===== src/rtl/mips_pipe_pkg.sv =====
// Shared MIPS pipeline encodings: write-back select codes and MEM-stage FSM states.
package mips_pipe_pkg;

  localparam logic [1:0] WB_SEL_ALU = 2'd0;
  localparam logic [1:0] WB_SEL_MEM = 2'd1;
  localparam logic [1:0] WB_SEL_PC4 = 2'd2;

  typedef enum logic {
    IDLE = 1'b0,
    WAIT = 1'b1
  } mem_state_t;

endpackage


===== src/rtl/mem_wb_reg.sv =====
// MEM/WB pipeline register. A bubble clears RegWrite/destination and holds the data;
// otherwise load captures the new write-back fields.
module mem_wb_reg #(
  parameter int DW = 32
) (
  input  logic          clk,
  input  logic          reset,
  input  logic          load,
  input  logic          bubble,
  input  logic          reg_write_i,
  input  logic [4:0]    reg_waddr_i,
  input  logic [DW-1:0] wb_data_i,
  output logic          reg_write_o,
  output logic [4:0]    reg_waddr_o,
  output logic [DW-1:0] wb_data_o
);

  logic          reg_write_d, reg_write_q;
  logic [4:0]    reg_waddr_d, reg_waddr_q;
  logic [DW-1:0] wb_data_d,   wb_data_q;

  always_comb begin
    reg_write_d = reg_write_q;
    reg_waddr_d = reg_waddr_q;
    wb_data_d   = wb_data_q;
    if (bubble) begin
      reg_write_d = 1'b0;
      reg_waddr_d = 5'd0;
    end else if (load) begin
      reg_write_d = reg_write_i;
      reg_waddr_d = reg_waddr_i;
      wb_data_d   = wb_data_i;
    end
  end

  always_ff @(posedge clk or posedge reset) begin
    if (reset) begin
      reg_write_q <= 1'b0;
      reg_waddr_q <= 5'd0;
      wb_data_q   <= '0;
    end else begin
      reg_write_q <= reg_write_d;
      reg_waddr_q <= reg_waddr_d;
      wb_data_q   <= wb_data_d;
    end
  end

  assign reg_write_o = reg_write_q;
  assign reg_waddr_o = reg_waddr_q;
  assign wb_data_o   = wb_data_q;

endmodule


===== src/rtl/mem_stage_ctrl.sv =====
// MEM stage controller: data-memory handshake, upstream stall, MEM/WB load, stall counter.
// Optional MEM_ALIGN_CHECK_EN: misaligned accesses raise addr_exc instead of reaching memory.
module mem_stage_ctrl
  import mips_pipe_pkg::*;
#(
  parameter int AW = 32,
  parameter int DW = 32
) (
  input  logic          clk,
  input  logic          reset,
  input  logic          mem_read_i,
  input  logic          mem_write_i,
  input  logic [1:0]    mem_to_reg_i,
  input  logic          reg_write_i,
  input  logic [DW-1:0] alu_out_i,
  input  logic [DW-1:0] mem_wdata_i,
  input  logic [4:0]    reg_waddr_i,
  input  logic [DW-1:0] pc_plus4_i,
  input  logic [DW-1:0] pc_i,
  output logic          dmem_req,
  output logic          dmem_we,
  output logic [AW-1:0] dmem_addr,
  output logic [DW-1:0] dmem_wdata,
  input  logic          dmem_ready,
  input  logic [DW-1:0] dmem_rdata,
  output logic          stall,
  output logic          reg_write_wb,
  output logic [4:0]    reg_waddr_wb,
  output logic [DW-1:0] wb_data,
  output logic [31:0]   stall_cycles,
  output logic          addr_exc,
  output logic [DW-1:0] exc_pc
);

  mem_state_t    state_q, state_d;
  logic [31:0]   stall_cycles_q, stall_cycles_d;
  logic          access, misalign;
  logic [DW-1:0] wb_sel_data;

  always_comb begin
    access = mem_read_i | mem_write_i;
`ifdef MEM_ALIGN_CHECK_EN
    misalign = access & (alu_out_i[1:0] != 2'b00);
`else
    misalign = 1'b0;
`endif
    // Gated by reset so an abandoned access releases the bus and pipeline at once.
    dmem_req = ~reset & ((state_q == WAIT) | (access & ~misalign));
    stall    = dmem_req & ~dmem_ready;
    state_d  = stall ? WAIT : IDLE;

    stall_cycles_d = stall_cycles_q;
    if (stall && stall_cycles_q != 32'hFFFF_FFFF)
      stall_cycles_d = stall_cycles_q + 32'd1;

    case (mem_to_reg_i)
      WB_SEL_MEM: wb_sel_data = dmem_rdata;
      WB_SEL_PC4: wb_sel_data = pc_plus4_i;
      default:    wb_sel_data = alu_out_i;
    endcase
  end

  always_ff @(posedge clk or posedge reset) begin
    if (reset) begin
      state_q        <= IDLE;
      stall_cycles_q <= 32'd0;
    end else begin
      state_q        <= state_d;
      stall_cycles_q <= stall_cycles_d;
    end
  end

  assign dmem_we      = mem_write_i;
  assign dmem_wdata   = mem_wdata_i;
  assign stall_cycles = stall_cycles_q;

  mem_wb_reg #(.DW(DW)) u_mem_wb_reg (
    .clk         (clk),
    .reset       (reset),
    .load        (~stall),
    .bubble      (stall | misalign),
    .reg_write_i (reg_write_i),
    .reg_waddr_i (reg_waddr_i),
    .wb_data_i   (wb_sel_data),
    .reg_write_o (reg_write_wb),
    .reg_waddr_o (reg_waddr_wb),
    .wb_data_o   (wb_data)
  );

`ifdef MEM_ALIGN_CHECK_EN
  logic          addr_exc_d, addr_exc_q;
  logic [DW-1:0] exc_pc_d,   exc_pc_q;

  always_comb begin
    addr_exc_d = misalign;
    exc_pc_d   = misalign ? pc_i : exc_pc_q;
  end

  always_ff @(posedge clk or posedge reset) begin
    if (reset) begin
      addr_exc_q <= 1'b0;
      exc_pc_q   <= '0;
    end else begin
      addr_exc_q <= addr_exc_d;
      exc_pc_q   <= exc_pc_d;
    end
  end

  assign dmem_addr = alu_out_i[AW-1:0];
  assign addr_exc  = addr_exc_q;
  assign exc_pc    = exc_pc_q;
`else
  logic unused_pc;
  assign unused_pc = ^{pc_i, alu_out_i[1:0]};

  assign dmem_addr = {alu_out_i[AW-1:2], 2'b00};
  assign addr_exc  = 1'b0;
  assign exc_pc    = '0;
`endif

endmodule


===== config.mk =====
export PLATFORM = ihp-sg13g2
export DESIGN_NAME = mem_stage_ctrl
export DESIGN_NICKNAME = d
export VERILOG_FILES = /design/src/rtl/mips_pipe_pkg.sv /design/src/rtl/mem_wb_reg.sv /design/src/rtl/mem_stage_ctrl.sv
export SDC_FILE = /design/constraint.sdc
export NUM_CORES = 1
export LEC_CHECK = 0
export BUFFER_PORTS_ARGS = -buffer_cell sg13g2_buf_2
export CAP_MARGIN = 40
export CORE_ASPECT_RATIO = 2
export CORE_MARGIN = 20
export CORE_UTILIZATION = 40
export CTS_BUF_LIST = sg13g2_buf_16
export DETAILED_ROUTE_END_ITERATION = 7
export HOLD_SLACK_MARGIN = 0.03
export PLACE_DENSITY_LB_ADDON = 0.3
export SKIP_CTS_REPAIR_TIMING = 1
export SLEW_MARGIN = 0
export SYNTH_ARGS = -nofsm -noshare
export SYNTH_HDL_FRONTEND = slang
export SYNTH_SLANG_ARGS = --single-unit
export TNS_END_PERCENT = 5

===== constraint.sdc =====
create_clock -name clk -period 1.52 [get_ports clk]
set_input_delay 0.152 -clock clk [delete_from_list [all_inputs] [get_ports clk]]
set_output_delay 0.152 -clock clk [all_outputs]
set_load 0.1 [all_outputs]

After elaboration in Yosys (flattened, before gate mapping)
Cells that the tools add are included.
{"block": "totals", "reg_bits": 71, "inputBits": 173, "output_inout_bits": 170, "word_cells": 20}
{"block": "op_classes", "add_sub_neg": 1, "eq_ne": 3, "mux": 4, "bitwise": 6, "reduce_logical": 1}
{"op": "32-bit one-hot mux with 2 select lines", "n": 1}
{"op": "32-bit by 1-bit adder with 32-bit output, second input constant", "n": 1}
{"op": "32-bit inequality test, second input constant", "n": 1}
{"op": "5-bit 2-to-1 mux", "n": 1}
{"op": "1-bit AND", "n": 2}
{"op": "2-bit by 1-bit == test with 1-bit output, second input constant", "n": 1}
{"op": "2-bit == test, second input constant", "n": 1}
{"op": "1-bit 2-to-1 mux", "n": 2}
{"op": "1-bit NOT", "n": 2}
{"op": "1-bit OR", "n": 2}
{"op": "1-bit logical AND", "n": 1}

Longest topological paths before layout
Gate-level depths: netlist (run 1).
{"block": "depth", "ltp_word": 5, "mapped_depth": 7, "ltp_nobuf": 5}

Cells and area by module
From an unflattened synthesis (run 1), not the netlist that was laid out.
{"block": "unflattened", "hier_cells": 528, "hier_area_um2": 8224.7}
{"module": "mem_stage_ctrl", "n_inst": 1, "cells_each": 433, "area_each_um2": 5445.0, "seq_area_each_um2": 1616.6}
{"module": "mem_wb_reg", "n_inst": 1, "cells_each": 95, "area_each_um2": 2779.7, "seq_area_each_um2": 1861.6}

Worst setup path before layout (run 1)
OpenSTA, ideal clock, no wires.
{"block": "synth_path", "path_kind": "register -> register", "from": "register stall_cycles_q[2], in the netlist stall_cycles[2]", "to": "register stall_cycles_q[17], in the netlist stall_cycles[17]", "setup_ps": 137, "t_arrival_ps": 1392, "required_ps": 1383, "setup_slack_ps": -9, "stages_incl_launch_ff": 8, "path_buffers": 2, "period_less_slack_ps": 1529, "cell_sequence": "dfrbpq_1 nand3_1 or4_1 buf_4 or2_1 buf_2 nor4_1 xor2_1"}
{"block": "synth_via", "elab_chain_cells": 2, "elab_cells_between_ends": 3, "classes_between": "1 x add/sub; 1 x eq/ne; 1 x reduce/logical"}
{"element": "start: declaration", "line_no": "mem_stage_ctrl.sv:36", "text": "logic [31:0] stall_cycles_q, stall_cycles_d;"}
{"element": "start signal: assignment", "line_no": "mem_stage_ctrl.sv:69", "text": "stall_cycles_q <= stall_cycles_d;"}
{"element": "branches (longest 2 deep; another with 32-bit by 1-bit adder with 32-bit output)"}
Parallel ways; which one is timed is not known.
A chain may end at the register's enable or synchronous reset.

Worst setup path after layout (run 1)
{"block": "layout_path", "from": "register stall_cycles_q[16], in the netlist stall_cycles[16]", "to": "register stall_cycles_q[21], in the netlist stall_cycles[21]"}
Same word-level chain as after synthesis.

==> summary.md, run 1 <==
| Metric | Value |
|---|---|
| Area leader, netlist | `dfrbpq_1` |
| Failing checks | `max-fanout violations` |
| DP HPWL | `17.9 mm` |
| Final Max Slew Viols | `0` |
| Final nets | `928` |
| Mapped Area | `7960 sq um` |
| Startpoint class of the critical path | `flip-flop` |
| RSZ-0062 raised after global routing | `no` |
| Count of final hold-check violations | `0` |
| Static Leak | `632 nW` |
| CP arrival | `1.46 ns` |
| Gate Count Post-Synth | `552` |
| Max cap viols | `0` |
| ANT cells | `0` |
| Die width | `140 um` |
| Die area | `33,500 sq um` |
| DP Area | `9690 sq um` |
| CTS buffer count | `17` |
| # fillers | `1,127` |
| H-Tree Depth | `4` |
| Layout area overhead | `32.2%` |
| Top_reg_cell synth | `dfrbpq_1` |
| Fin Setup TNS | `0 ns` |
| Worst-Skew Late Latency | `0.21 ns` |
| CTS tree | `done` |
| Drt total wl | `20.8 mm` |
| Design Area, Final | `10,500 sq um` |
| Most numerous cell in the Yosys netlist | `buf_1` |
| Least-Margin Pin Slew | `0.256 ns` |
| Top post-synthesis cells by count | `buf_1 (124), nand2_1 (72), dfrbpq_1 (71), o21ai_1 (66), nand3_1 (38)` |
| All-Layer GR Usage | `0.0859` |
| Vias post-DR | `4,144` |
| Slew margin rel. | `0.898` |
| Crit path capture type | `flip-flop` |
| Initial drt markers | `281` |
| Slowest stage delay, CP | `0.22 ns` |
| PwrDens | `644 nW/um^2` |
| Number of synthesized register bits | `71` |
| Crit Path Class | `reg2reg` |
| Tapcells | `0` |
| Core footprint | `19,500 sq um` |
| Share of cells above drive strength 1 | `0.320` |
| Pins over their fanout limit | `1` |
| Slowest library cell on the worst path | `dfrbpq_1` |
| Yosys top cell area share | `0.437` |
| Via density | `5.44` |
| Row cnt | `52` |
| Maximum vdd drop | `6.17 mV` |
| Outcome | `finished with violations` |
| Clock Tree Buf Depth | `2` |
| CP Max Fanout | `8` |
| Initial Util | `0.408` |
| GRT overflow | `0` |
| Data required time of the worst path | `1.60 ns` |
| Final ANT Viol Nets | `0` |
| Post-synthesis cell type count | `30` |
| Clock Skew | `0.00587 ns` |
| Port buffer count | `211` |
| Initial antenna violation count | `0` |
| Remaining DRCs | `0` |
| First-pass GRT wire length | `31.1 mm` |
| GPL Wtd Cong | `0.637` |
| Avg Inst Size Synth | `14.4 sq um` |
| Worst path cell trace | `nand4_1 -> buf_4 -> nor4_1 -> nand3b_1 -> buf_2 -> buf_1 -> nor2_1 -> xnor2_1` |
| Clock transition at path regs | `0.02 ns` |
| Min cycle time layout | `1.38 ns` |
| Largest net degree at the start of global routing | `17` |
| TritonRoute pass-1 iters | `4` |
| WL/cell | `27.3 um` |
| Synth warn | `1` |
| # setup viols final | `0` |
| CTS Sinks | `71` |
| Sequential share of the synthesized area | `0.437` |
| Main area contributors after synthesis | `dfrbpq_1 (44%), buf_1 (11%), mux2_1 (7.8%)` |
| Die Ht | `239 um` |
| Period utilisation layout | `0.905` |
| Fmax | `727 MHz` |
| IO Pins | `343` |
| Vias in the first global route | `4,273` |
| Root buffer cell | `buf_16` |
| Hold Crit Class | `in2reg` |
-- placed cells by master, fill, tap and decap left out --
master,Yosys,layout
nor4_2,1,1
nand2b_1,32,32
buf_4,3,1
nor3_2,4,4
o21ai_1,66,66
inv_1,10,18
tielo,1,35
buf_16,0,17
or4_1,2,2
inv_2,0,1
nor2b_1,6,6
nor2b_2,1,1
nor2_2,1,1
nand3b_1,1,1
nand4_1,6,6
buf_8,0,2
xor2_1,12,12
and4_1,5,5
a21oi_1,11,11
nand3_1,38,38
nor2_1,18,18
and2_1,7,7
and3_1,1,1
buf_2,2,215
or2_1,4,4
nand2_1,72,72
buf_1,124,61
mux2_1,34,34
dfrbpq_1,71,71
or2_2,1,1
xnor2_1,7,7
nor3_1,5,5
nor4_1,6,6
-- power breakdown --
group / internal, mW / switching, mW / total [mW]
logic: 0.368 / 1.32 / 1.68
clock network: 1.63 / 0.645 / 2.27
registers: 2.73 / 0.0884 / 2.82
total: 4.73 / 2.05 / 6.78
-- metrics by stage --
stage / std cells / total power, mW / utilization / hold WS, ns / setup WS [ns]
final: 762 / 6.78 / 0.539 / 0.0939 / 0.144
after global routing: 762 / 7.00 / 0.539 / 0.0797 / 0.0213
after CTS: 761 / 6.82 / 0.538 / 0.0803 / 0.0590
after detailed placement: 735 / 4.53 / 0.496 / 0.275 / 0.105
after global placement: 735 / 4.51 / 0.496 / 0.271 / 0.167
after floorplan: 586 / 4.30 / - / 0.242 / -0.00898
-- flip-flops by register name (all words and copies together), names as in the netlist --
signal	count
state_q	1
u_mem_wb_reg.reg_waddr_o	5
u_mem_wb_reg.wb_data_o	32
u_mem_wb_reg.reg_write_o	1
stall_cycles	32
-- layer usage --
layer | vias up | wire length [um] | share of wire | global-route usage
Metal5 | - | 0 | 0 | 0
Metal4 | 0 | 493 | 0.024 | 0.00359
Metal3 | 95 | 9260 | 0.45 | 0.132
Metal2 | 1866 | 11000 | 0.53 | 0.218
Metal1 | 2183 | - | - | -
-- final timing paths --
| check | from | end | slack [ns] | cells after the start |
|---|---|---|---|---|
| max | stall_cycles[16] | stall_cycles[21] | 0.14 | 8 |
| min | reg_waddr_i[4] | u_mem_wb_reg.reg_waddr_o[4] | 0.09 | 2 |
| max reg2reg | stall_cycles[16] | stall_cycles[21] | 0.14 | 8 |
| min reg2reg | u_mem_wb_reg.wb_data_o[10] | u_mem_wb_reg.wb_data_o[10] | 0.28 | 2 |
| max in group asynchronous | reset | stall_cycles[9] | 0.79 | 4 |
| min in group asynchronous | reset | u_mem_wb_reg.wb_data_o[29] | 0.24 | 2 |
-- final cells by class --
type | instances | area [sq um] | area share
sequential | 71 | 3480 | 0.331
multi-input combinational | 341 | 3460 | 0.329
timing repair buffer | 279 | 2450 | 0.233
clock buffer | 17 | 771 | 0.0733
tie | 35 | 254 | 0.0241
inverter | 10 | 56.2 | 0.00535
clock inverter | 9 | 49.0 | 0.00466
-- logic make-up after synthesis --
| kind of cell | Yosys count | share of synthesized area |
|---|---|---|
| buffers and inverters | 139 | 0.128 |
| flip-flops | 71 | 0.437 |
| multiplexers | 34 | 0.0775 |
| AND/OR/NAND/NOR | 211 | 0.235 |
| AO/OA/AOI/OAI | 77 | 0.0878 |
| other | 1 | 0.000912 |
| XOR/XNOR | 19 | 0.0346 |
-- worst max-delay path, delay by kind of cell (launching register included) --
| kind | cells | cell delay (ns) |
|---|---|---|
| XOR/XNOR | 1 | 0.10 |
| buffers and inverters | 3 | 0.38 |
| flip-flops | 1 | 0.22 |
| AND/OR/NAND/NOR | 4 | 0.55 |
Note: power is estimated with default switching activity, not from simulation.
==> run 2: changes to the inputs <==
==> constraint.sdc (replaced) <==
create_clock -name clk -period 1.52 [get_ports clk]
set_input_delay 0.152 -clock clk [delete_from_list [all_inputs] [get_ports clk]]
set_output_delay 0.152 -clock clk [all_outputs]
set_load 0.005 [all_outputs]
==> run 2 against run 1 <==
Effect of this change: the flow still finishes with violations (max-fanout violations); cell area decreased by 0.35%; critical path depth shrank 3; non-clock buffer count down 6; first-iteration DRC count fell by 5.7%; critical path type unchanged; sequential power barely moved; fmax shrank 1.5%; combinational power decreased by 59%; power fell by 14%; setup slack worse by 0.021 ns; hold slack about the same; via count shrank 0.22%.
==> summary.md, run 2 (same netlist as run 1, synthesis figures left out) <==
| Metric | Value |
|---|---|
| CTS tree | `done (unchanged)` |
| RSZ-0062 raised after global routing | `no (unchanged)` |
| Initial antenna violation count | `0 (unchanged)` |
| First-pass GRT wire length | `30.7 mm (was 31.1 mm)` |
| Max cap viols | `0 (unchanged)` |
| R2r startpoint | `stall_cycles[12] (was stall_cycles[16])` |
| Static Leak | `634 nW (was 632 nW)` |
| Wl on Metal2 | `10.8 mm (was 11.0 mm)` |
| Via density | `5.47 (was 5.44)` |
| Remaining DRCs | `0 (unchanged)` |
| Maximum vdd drop | `9.02 mV (was 6.17 mV)` |
| Final ANT Viol Nets | `0 (unchanged)` |
| Fmax | `716 MHz (was 727 MHz)` |
| Hold path depth | `2 (unchanged)` |
| GPL Wtd Cong | `0.632 (was 0.637)` |
| Placed Cells | `730 (was 735)` |
| CP Max Fanout | `5 (was 8)` |
| Worst path cell trace | `nand4_1 -> or2_2 -> nor3_2 -> nand4_1 -> mux2_1 (was nand4_1 -> buf_4 -> nor4_1 -> nand3b_1 -> buf_2 -> buf_1 -> nor2_1 -> xnor2_1)` |
| Metal3 WL | `9.25 mm (was 9.26 mm)` |
| Slowest library cell on the worst path | `dfrbpq_1 (unchanged)` |
| Fin Setup TNS | `0 ns (unchanged)` |
| WL/cell | `27.4 um (was 27.3 um)` |
| H-Tree Depth | `4 (unchanged)` |
| Final setup margin | `0.124 ns (was 0.144 ns)` |
| Crit path max-delay family | `simple AND/OR/NAND/NOR gates (unchanged)` |
| Most frequent cells in the layout | `buf_2 (217), nand2_1 (72), dfrbpq_1 (71) (was buf_2 (215), nand2_1 (72), dfrbpq_1 (71))` |
| Post-layout util | `0.537 (was 0.539)` |
| IO Pins | `343 (unchanged)` |
| Metal4 WL | `643 um (was 493 um)` |
| Flop-to-flop setup slack | `0.12 ns (was 0.14 ns)` |
| Clock Tree Buf Depth | `2 (unchanged)` |
| Failing checks | `max-fanout violations (unchanged)` |
| CTS buffer count | `17 (unchanged)` |
| Worst reg-to-reg path cell count | `5 (was 8)` |
| Largest net degree at the start of global routing | `17 (unchanged)` |
| Layout area overhead | `31.7% (was 32.2%)` |
| Least-Margin Pin Slew | `0.251 ns (was 0.256 ns)` |
| CP arrival | `1.49 ns (was 1.46 ns)` |
| Slew margin rel. | `0.900 (was 0.898)` |
| Slowest stage delay, CP | `0.24 ns (was 0.22 ns)` |
| Initial Util | `0.408 (unchanged)` |
| Clock Skew | `0.00356 ns (was 0.00587 ns)` |
| Worst-Skew Late Latency | `0.21 ns (about the same)` |
| Hold-critical path endpoint | `u_mem_wb_reg.reg_waddr_o[3] (was u_mem_wb_reg.reg_waddr_o[4])` |
| PwrDens | `553 nW/um^2 (was 644 nW/um^2)` |
| Pre-CTS WS | `0.113 ns (was 0.105 ns)` |
| ANT cells | `0 (unchanged)` |
| Hold Crit Class | `in2reg (unchanged)` |
| Crit Path Class | `reg2reg (unchanged)` |
| Die width | `140 um (unchanged)` |
| Startpoint class of the critical path | `flip-flop (unchanged)` |
| Leading cell type in the layout, fill and taps excluded | `buf_2 (unchanged)` |
| Min-Delay Startpoint | `reg_waddr_i[3] (was reg_waddr_i[4])` |
| Root buffer cell | `buf_16 (unchanged)` |
| Clock transition at path regs | `0.02 ns (about the same)` |
| Port buffer count | `211 (unchanged)` |
| CTS Sinks | `71 (unchanged)` |
| Most used cell, CP | `nand4_1` |
| Row cnt | `52 (unchanged)` |
| Initial drt markers | `265 (was 281)` |
| Drt total wl | `20.7 mm (was 20.8 mm)` |
| Data required time of the worst path | `1.62 ns (was 1.60 ns)` |
| Count of final hold-check violations | `0 (unchanged)` |
| GRT overflow | `0 (unchanged)` |
| Share of cells above drive strength 1 | `0.325 (was 0.320)` |
| Pins over their fanout limit | `1 (unchanged)` |
| Final nets | `922 (was 928)` |
| Period utilisation layout | `0.919 (was 0.905)` |
| Min cycle time layout | `1.40 ns (was 1.38 ns)` |
| Core footprint | `19,500 sq um (unchanged)` |
| CP bufs+invs | `0 (was 3)` |
| Post-Layout Cell Count | `756 (was 762)` |
| TritonRoute pass-1 iters | `4 (unchanged)` |
| # setup viols final | `0 (unchanged)` |
| R2R Path End | `stall_cycles[30] (was stall_cycles[21])` |
| Outcome | `finished with violations (unchanged)` |
| Vias in the first global route | `4,196 (was 4,273)` |
| Die Ht | `239 um (unchanged)` |
| Final Max Slew Viols | `0 (unchanged)` |
| # fillers | `1,122 (was 1,127)` |
| Tapcells | `0 (unchanged)` |
| CP Depth | `5 (was 8)` |
| Die area | `33,500 sq um (unchanged)` |
| Crit path capture type | `flip-flop (unchanged)` |
| All-Layer GR Usage | `0.0846 (was 0.0859)` |
| DP HPWL | `17.7 mm (was 17.9 mm)` |
| Vias post-DR | `4,135 (was 4,144)` |
==> run 2: cell count changes in the layout (fill, tap and decap cells not counted), sizes merged <==
cell  change
buf       -6
==> run 2: power by group <==
| group | switching, mW | total [mW] | internal [mW] |
|---|---|---|---|
| registers | 0.0898 | 2.82 | 2.73 |
| logic | 0.336 | 0.694 | 0.358 |
| clock network | 0.657 | 2.29 | 1.63 |
| total | 1.08 | 5.80 | 4.72 |
==> run 2: worst max-delay path by stage <==
stage | to | startpoint | slack, ns
global route | stall_cycles[30] | stall_cycles[12] | 0.006
global placement | stall_cycles[21] | stall_cycles[12] | 0.18
finish | stall_cycles[30] | stall_cycles[12] | 0.12
CTS | stall_cycles[21] | stall_cycles[12] | 0.08
floorplan | stall_cycles[17] | stall_cycles[2] | 0.36
detailed placement | stall_cycles[21] | stall_cycles[12] | 0.11
==> run 2: layout make-up <==
type	instances	area [sq um]	share of cell area
flip-flops and latches	71	3480	0.332
multi-input cells	341	3470	0.331
repair buffers	273	2410	0.230
clock buffers	17	771	0.0735
tie cells	35	254	0.0242
inverters	10	56.2	0.00536
clock inverters	9	49.0	0.00467
==> run 2: metal layers <==
layer,track usage,up-vias,share of wire
Metal1,-,2166,-
Metal2,0.217,1848,0.52
Metal3,0.129,121,0.45
Metal4,0.00304,0,0.031
Metal5,0,-,0
==> run 2: stage by stage <==
step / total power, mW / hold slack (ns) / instance area, sq um
after floorplan: 3.18 / 0.242 / 8210
after global placement: 3.52 / 0.271 / 9650
after detailed placement: 3.54 / 0.275 / 9650
after CTS: 5.85 / 0.0713 / 10500
after global routing: 6.01 / 0.0711 / 10500
final: 5.80 / 0.0943 / 10500
==> run 2: worst register-to-register path, stage by stage (launching register included) <==
cell and delay, ns:
dfrbpq_1 0.24, nand4_1 0.24, or2_2 0.22, nor3_2 0.18, nand4_1 0.22, mux2_1 0.18
==> run 3: changes to the inputs <==
GPL_ROUTABILITY_DRIVEN = 0   (was default)
SYNTH_HIERARCHICAL = 1   (was default)
==> run 3 against run 2 <==
Effect of this change: the run still ends with max-fanout violations unresolved; sequential share of layout area decreased by 0.83 points; register-to-register slack got worse by 0.05 ns; critical endpoint is now stall_cycles[0]; cell area increased by 2.6%; power increased by 5.6%; non-clock buffer count increased by 8; clock-buffer cell count unchanged.
==> summary.md, run 3 <==
| Metric | Value |
|---|---|
| Top post-synthesis cells by count | `buf_1 (117), dfrbpq_1 (71), mux2_1 (65), a21oi_1 (46), nor2_1 (45) (was buf_1 (124), nand2_1 (72), dfrbpq_1 (71), o21ai_1 (66), nand3_1 (38))` |
| GRT overflow | `0 (unchanged)` |
| Synth warn | `4 (was 1)` |
| Failing checks | `max-fanout violations (unchanged)` |
| Period utilisation layout | `0.950 (was 0.919)` |
| Row cnt | `52 (unchanged)` |
| Clock Tree Buf Depth | `2 (unchanged)` |
| Number of synthesized register bits | `71 (unchanged)` |
| H-Tree Depth | `4 (unchanged)` |
| Die area | `34,300 sq um (was 33,500 sq um)` |
| Most numerous cell in the Yosys netlist | `buf_1 (unchanged)` |
| Data required time of the worst path | `1.60 ns (was 1.62 ns)` |
| Initial Util | `0.415 (was 0.408)` |
| Layout area overhead | `30.8% (was 31.7%)` |
| Core footprint | `19,800 sq um (was 19,500 sq um)` |
| All-Layer GR Usage | `0.0858 (was 0.0846)` |
| Top_reg_cell synth | `dfrbpq_1 (unchanged)` |
| Port buffer count | `211 (unchanged)` |
| Remaining DRCs | `0 (unchanged)` |
| Post-layout util | `0.543 (was 0.537)` |
| Most frequent cells in the layout | `buf_2 (221), dfrbpq_1 (71), mux2_1 (65) (was buf_2 (217), nand2_1 (72), dfrbpq_1 (71))` |
| Tapcells | `0 (unchanged)` |
| Final nets | `911 (was 922)` |
| CP Max Fanout | `8 (was 5)` |
| Sequential share of the synthesized area | `0.423 (was 0.437)` |
| Fin Setup TNS | `0 ns (unchanged)` |
| Die width | `141 um (was 140 um)` |
| Placed Cells | `718 (was 730)` |
| Min cycle time layout | `1.44 ns (was 1.40 ns)` |
| Max cap viols | `0 (unchanged)` |
| Initial antenna violation count | `0 (unchanged)` |
| Drt total wl | `21.8 mm (was 20.7 mm)` |
| Area leader, netlist | `dfrbpq_1 (unchanged)` |
| Post-synthesis cell type count | `28 (was 30)` |
| Share of cells above drive strength 1 | `0.332 (was 0.325)` |
| Hold_ws | `0.110 ns (was 0.0943 ns)` |
| First-pass GRT wire length | `31.3 mm (was 30.7 mm)` |
| Largest net degree at the start of global routing | `17 (unchanged)` |
| Slew margin rel. | `0.873 (was 0.900)` |
| CTS tree | `done (unchanged)` |
| Maximum vdd drop | `17.3 mV (was 9.02 mV)` |
| CP arrival | `1.52 ns (was 1.49 ns)` |
| Leading cell type in the layout, fill and taps excluded | `buf_2 (unchanged)` |
| PwrDens | `569 nW/um^2 (was 553 nW/um^2)` |
| Via density | `5.40 (was 5.47)` |
| Vias post-DR | `4,024 (was 4,135)` |
| Die Ht | `243 um (was 239 um)` |
| IO Pins | `343 (unchanged)` |
| WL/cell | `29.2 um (was 27.4 um)` |
| Post-Layout Cell Count | `745 (was 756)` |
| Pre-CTS WS | `0.0784 ns (was 0.113 ns)` |
| CTS Sinks | `71 (unchanged)` |
| Clock Skew | `0.00940 ns (was 0.00356 ns)` |
| Mapped Area | `8220 sq um (was 7960 sq um)` |
| Design Area, Final | `10,800 sq um (was 10,500 sq um)` |
| Static Leak | `642 nW (was 634 nW)` |
| Final Max Slew Viols | `0 (unchanged)` |
| Pins over their fanout limit | `1 (unchanged)` |
| Least-Margin Pin Slew | `0.319 ns (was 0.251 ns)` |
| Avg Inst Size Synth | `15.6 sq um (was 14.4 sq um)` |
| Hold Crit Class | `in2reg (unchanged)` |
| Crit path capture type | `flip-flop (unchanged)` |
| Total power | `6.12 mW (was 5.80 mW)` |
| Fmax | `693 MHz (was 716 MHz)` |
| RSZ-0062 raised after global routing | `yes (was no)` |
| Main area contributors after synthesis | `dfrbpq_1 (42%), mux2_1 (14%), buf_1 (10%) (was dfrbpq_1 (44%), buf_1 (11%), mux2_1 (7.8%))` |
| Final setup margin | `0.0763 ns (was 0.124 ns)` |
| Footprint of the multi-input gates | `3670 sq um (was 3470 sq um)` |
| TritonRoute pass-1 iters | `4 (unchanged)` |
| DP Area | `9900 sq um (was 9650 sq um)` |
| Clock transition at path regs | `0.02 ns (about the same)` |
| Root buffer cell | `buf_16 (unchanged)` |
| Final ANT Viol Nets | `0 (unchanged)` |
| Initial drt markers | `192 (was 265)` |
| CTS buffer count | `17 (unchanged)` |
| Vias in the first global route | `4,362 (was 4,196)` |
| Count of final hold-check violations | `0 (unchanged)` |
| Outcome | `finished with violations (unchanged)` |
| Seq. cell area | `3480 sq um (unchanged)` |
| # fillers | `1,125 (was 1,122)` |
| DP HPWL | `18.8 mm (was 17.7 mm)` |
| Crit Path Class | `reg2reg (unchanged)` |
| Gate Count Post-Synth | `528 (was 552)` |
| Startpoint class of the critical path | `flip-flop (unchanged)` |
| Yosys top cell area share | `0.423 (was 0.437)` |
| # setup viols final | `0 (unchanged)` |
| ANT cells | `0 (unchanged)` |
| Worst-Skew Late Latency | `0.22 ns (was 0.21 ns)` |
## run 3: cell count changes after synthesis, sizes merged, moves of 5 or more
| cell | previous run | this run |
|---|---|---|
| mux2 | 34 | 65 |
| nand4 | 6 | 11 |
| nor2b | 7 | 2 |
| and2 | 7 | 1 |
| nor2 | 19 | 45 |
| nor4 | 7 | 13 |
| o21ai | 66 | 34 |
| nand2 | 72 | 19 |
| a21oi | 11 | 46 |
| buf | 129 | 124 |
| nand3 | 38 | 6 |
| nand2b | 32 | 42 |
## run 3: critical path, cell delays in order, from the launching register on
cell and delay [ns]:
dfrbpq_1 0.23, nand4_1 0.27, nor4_2 0.28, nor2b_1 0.18, buf_2 0.14, nand2_1 0.09
o21ai_1 0.11
## run 3: cells by family (layout without fill, tap and decap cells)
group	after synthesis	in the layout	share of synthesized area
flops	71	71	0.423
compound gates	81	81	0.0898
simple gates	154	154	0.168
mux	65	65	0.143
other cells	1	35	0.000882
xor+xnor	24	24	0.0424
buf+inv	132	315	0.133
## run 3: layout make-up
| cell class | count | share of cell area |
|---|---|---|
| Clock buffer | 17 | 0.0717 |
| Clock inverter | 9 | 0.00455 |
| Inverter | 8 | 0.00405 |
| Multi-Input combinational cell | 324 | 0.341 |
| Sequential cell | 71 | 0.323 |
| Tie cell | 35 | 0.0236 |
| Timing Repair Buffer | 281 | 0.231 |
## run 3: power breakdown
part	switching [mW]	total (mW)	internal, mW
sequential	0.116	2.93	2.82
clock	0.642	2.27	1.63
combinational	0.434	0.922	0.487
## run 3: per-layer routing
layer,vias up,wire (um),global-route usage
Metal5,-,0,0
Metal4,0,297,0.00163
Metal3,73,10800,0.146
Metal2,1800,10700,0.201
Metal1,2151,-,-
## run 3: final timing paths
path	startpoint	to	slack, ns	cells after the start
max	stall_cycles[26]	stall_cycles[0]	0.08	6
min	reg_waddr_i[0]	u_mem_wb_reg/reg_waddr_o[0]	0.11	3
max reg2reg	stall_cycles[26]	stall_cycles[0]	0.08	6
min reg2reg	stall_cycles[10]	stall_cycles[10]	0.29	1
max in group asynchronous	reset	u_mem_wb_reg/reg_waddr_o[2]	0.76	4
min in group asynchronous	reset	u_mem_wb_reg/wb_data_o[23]	0.30	2
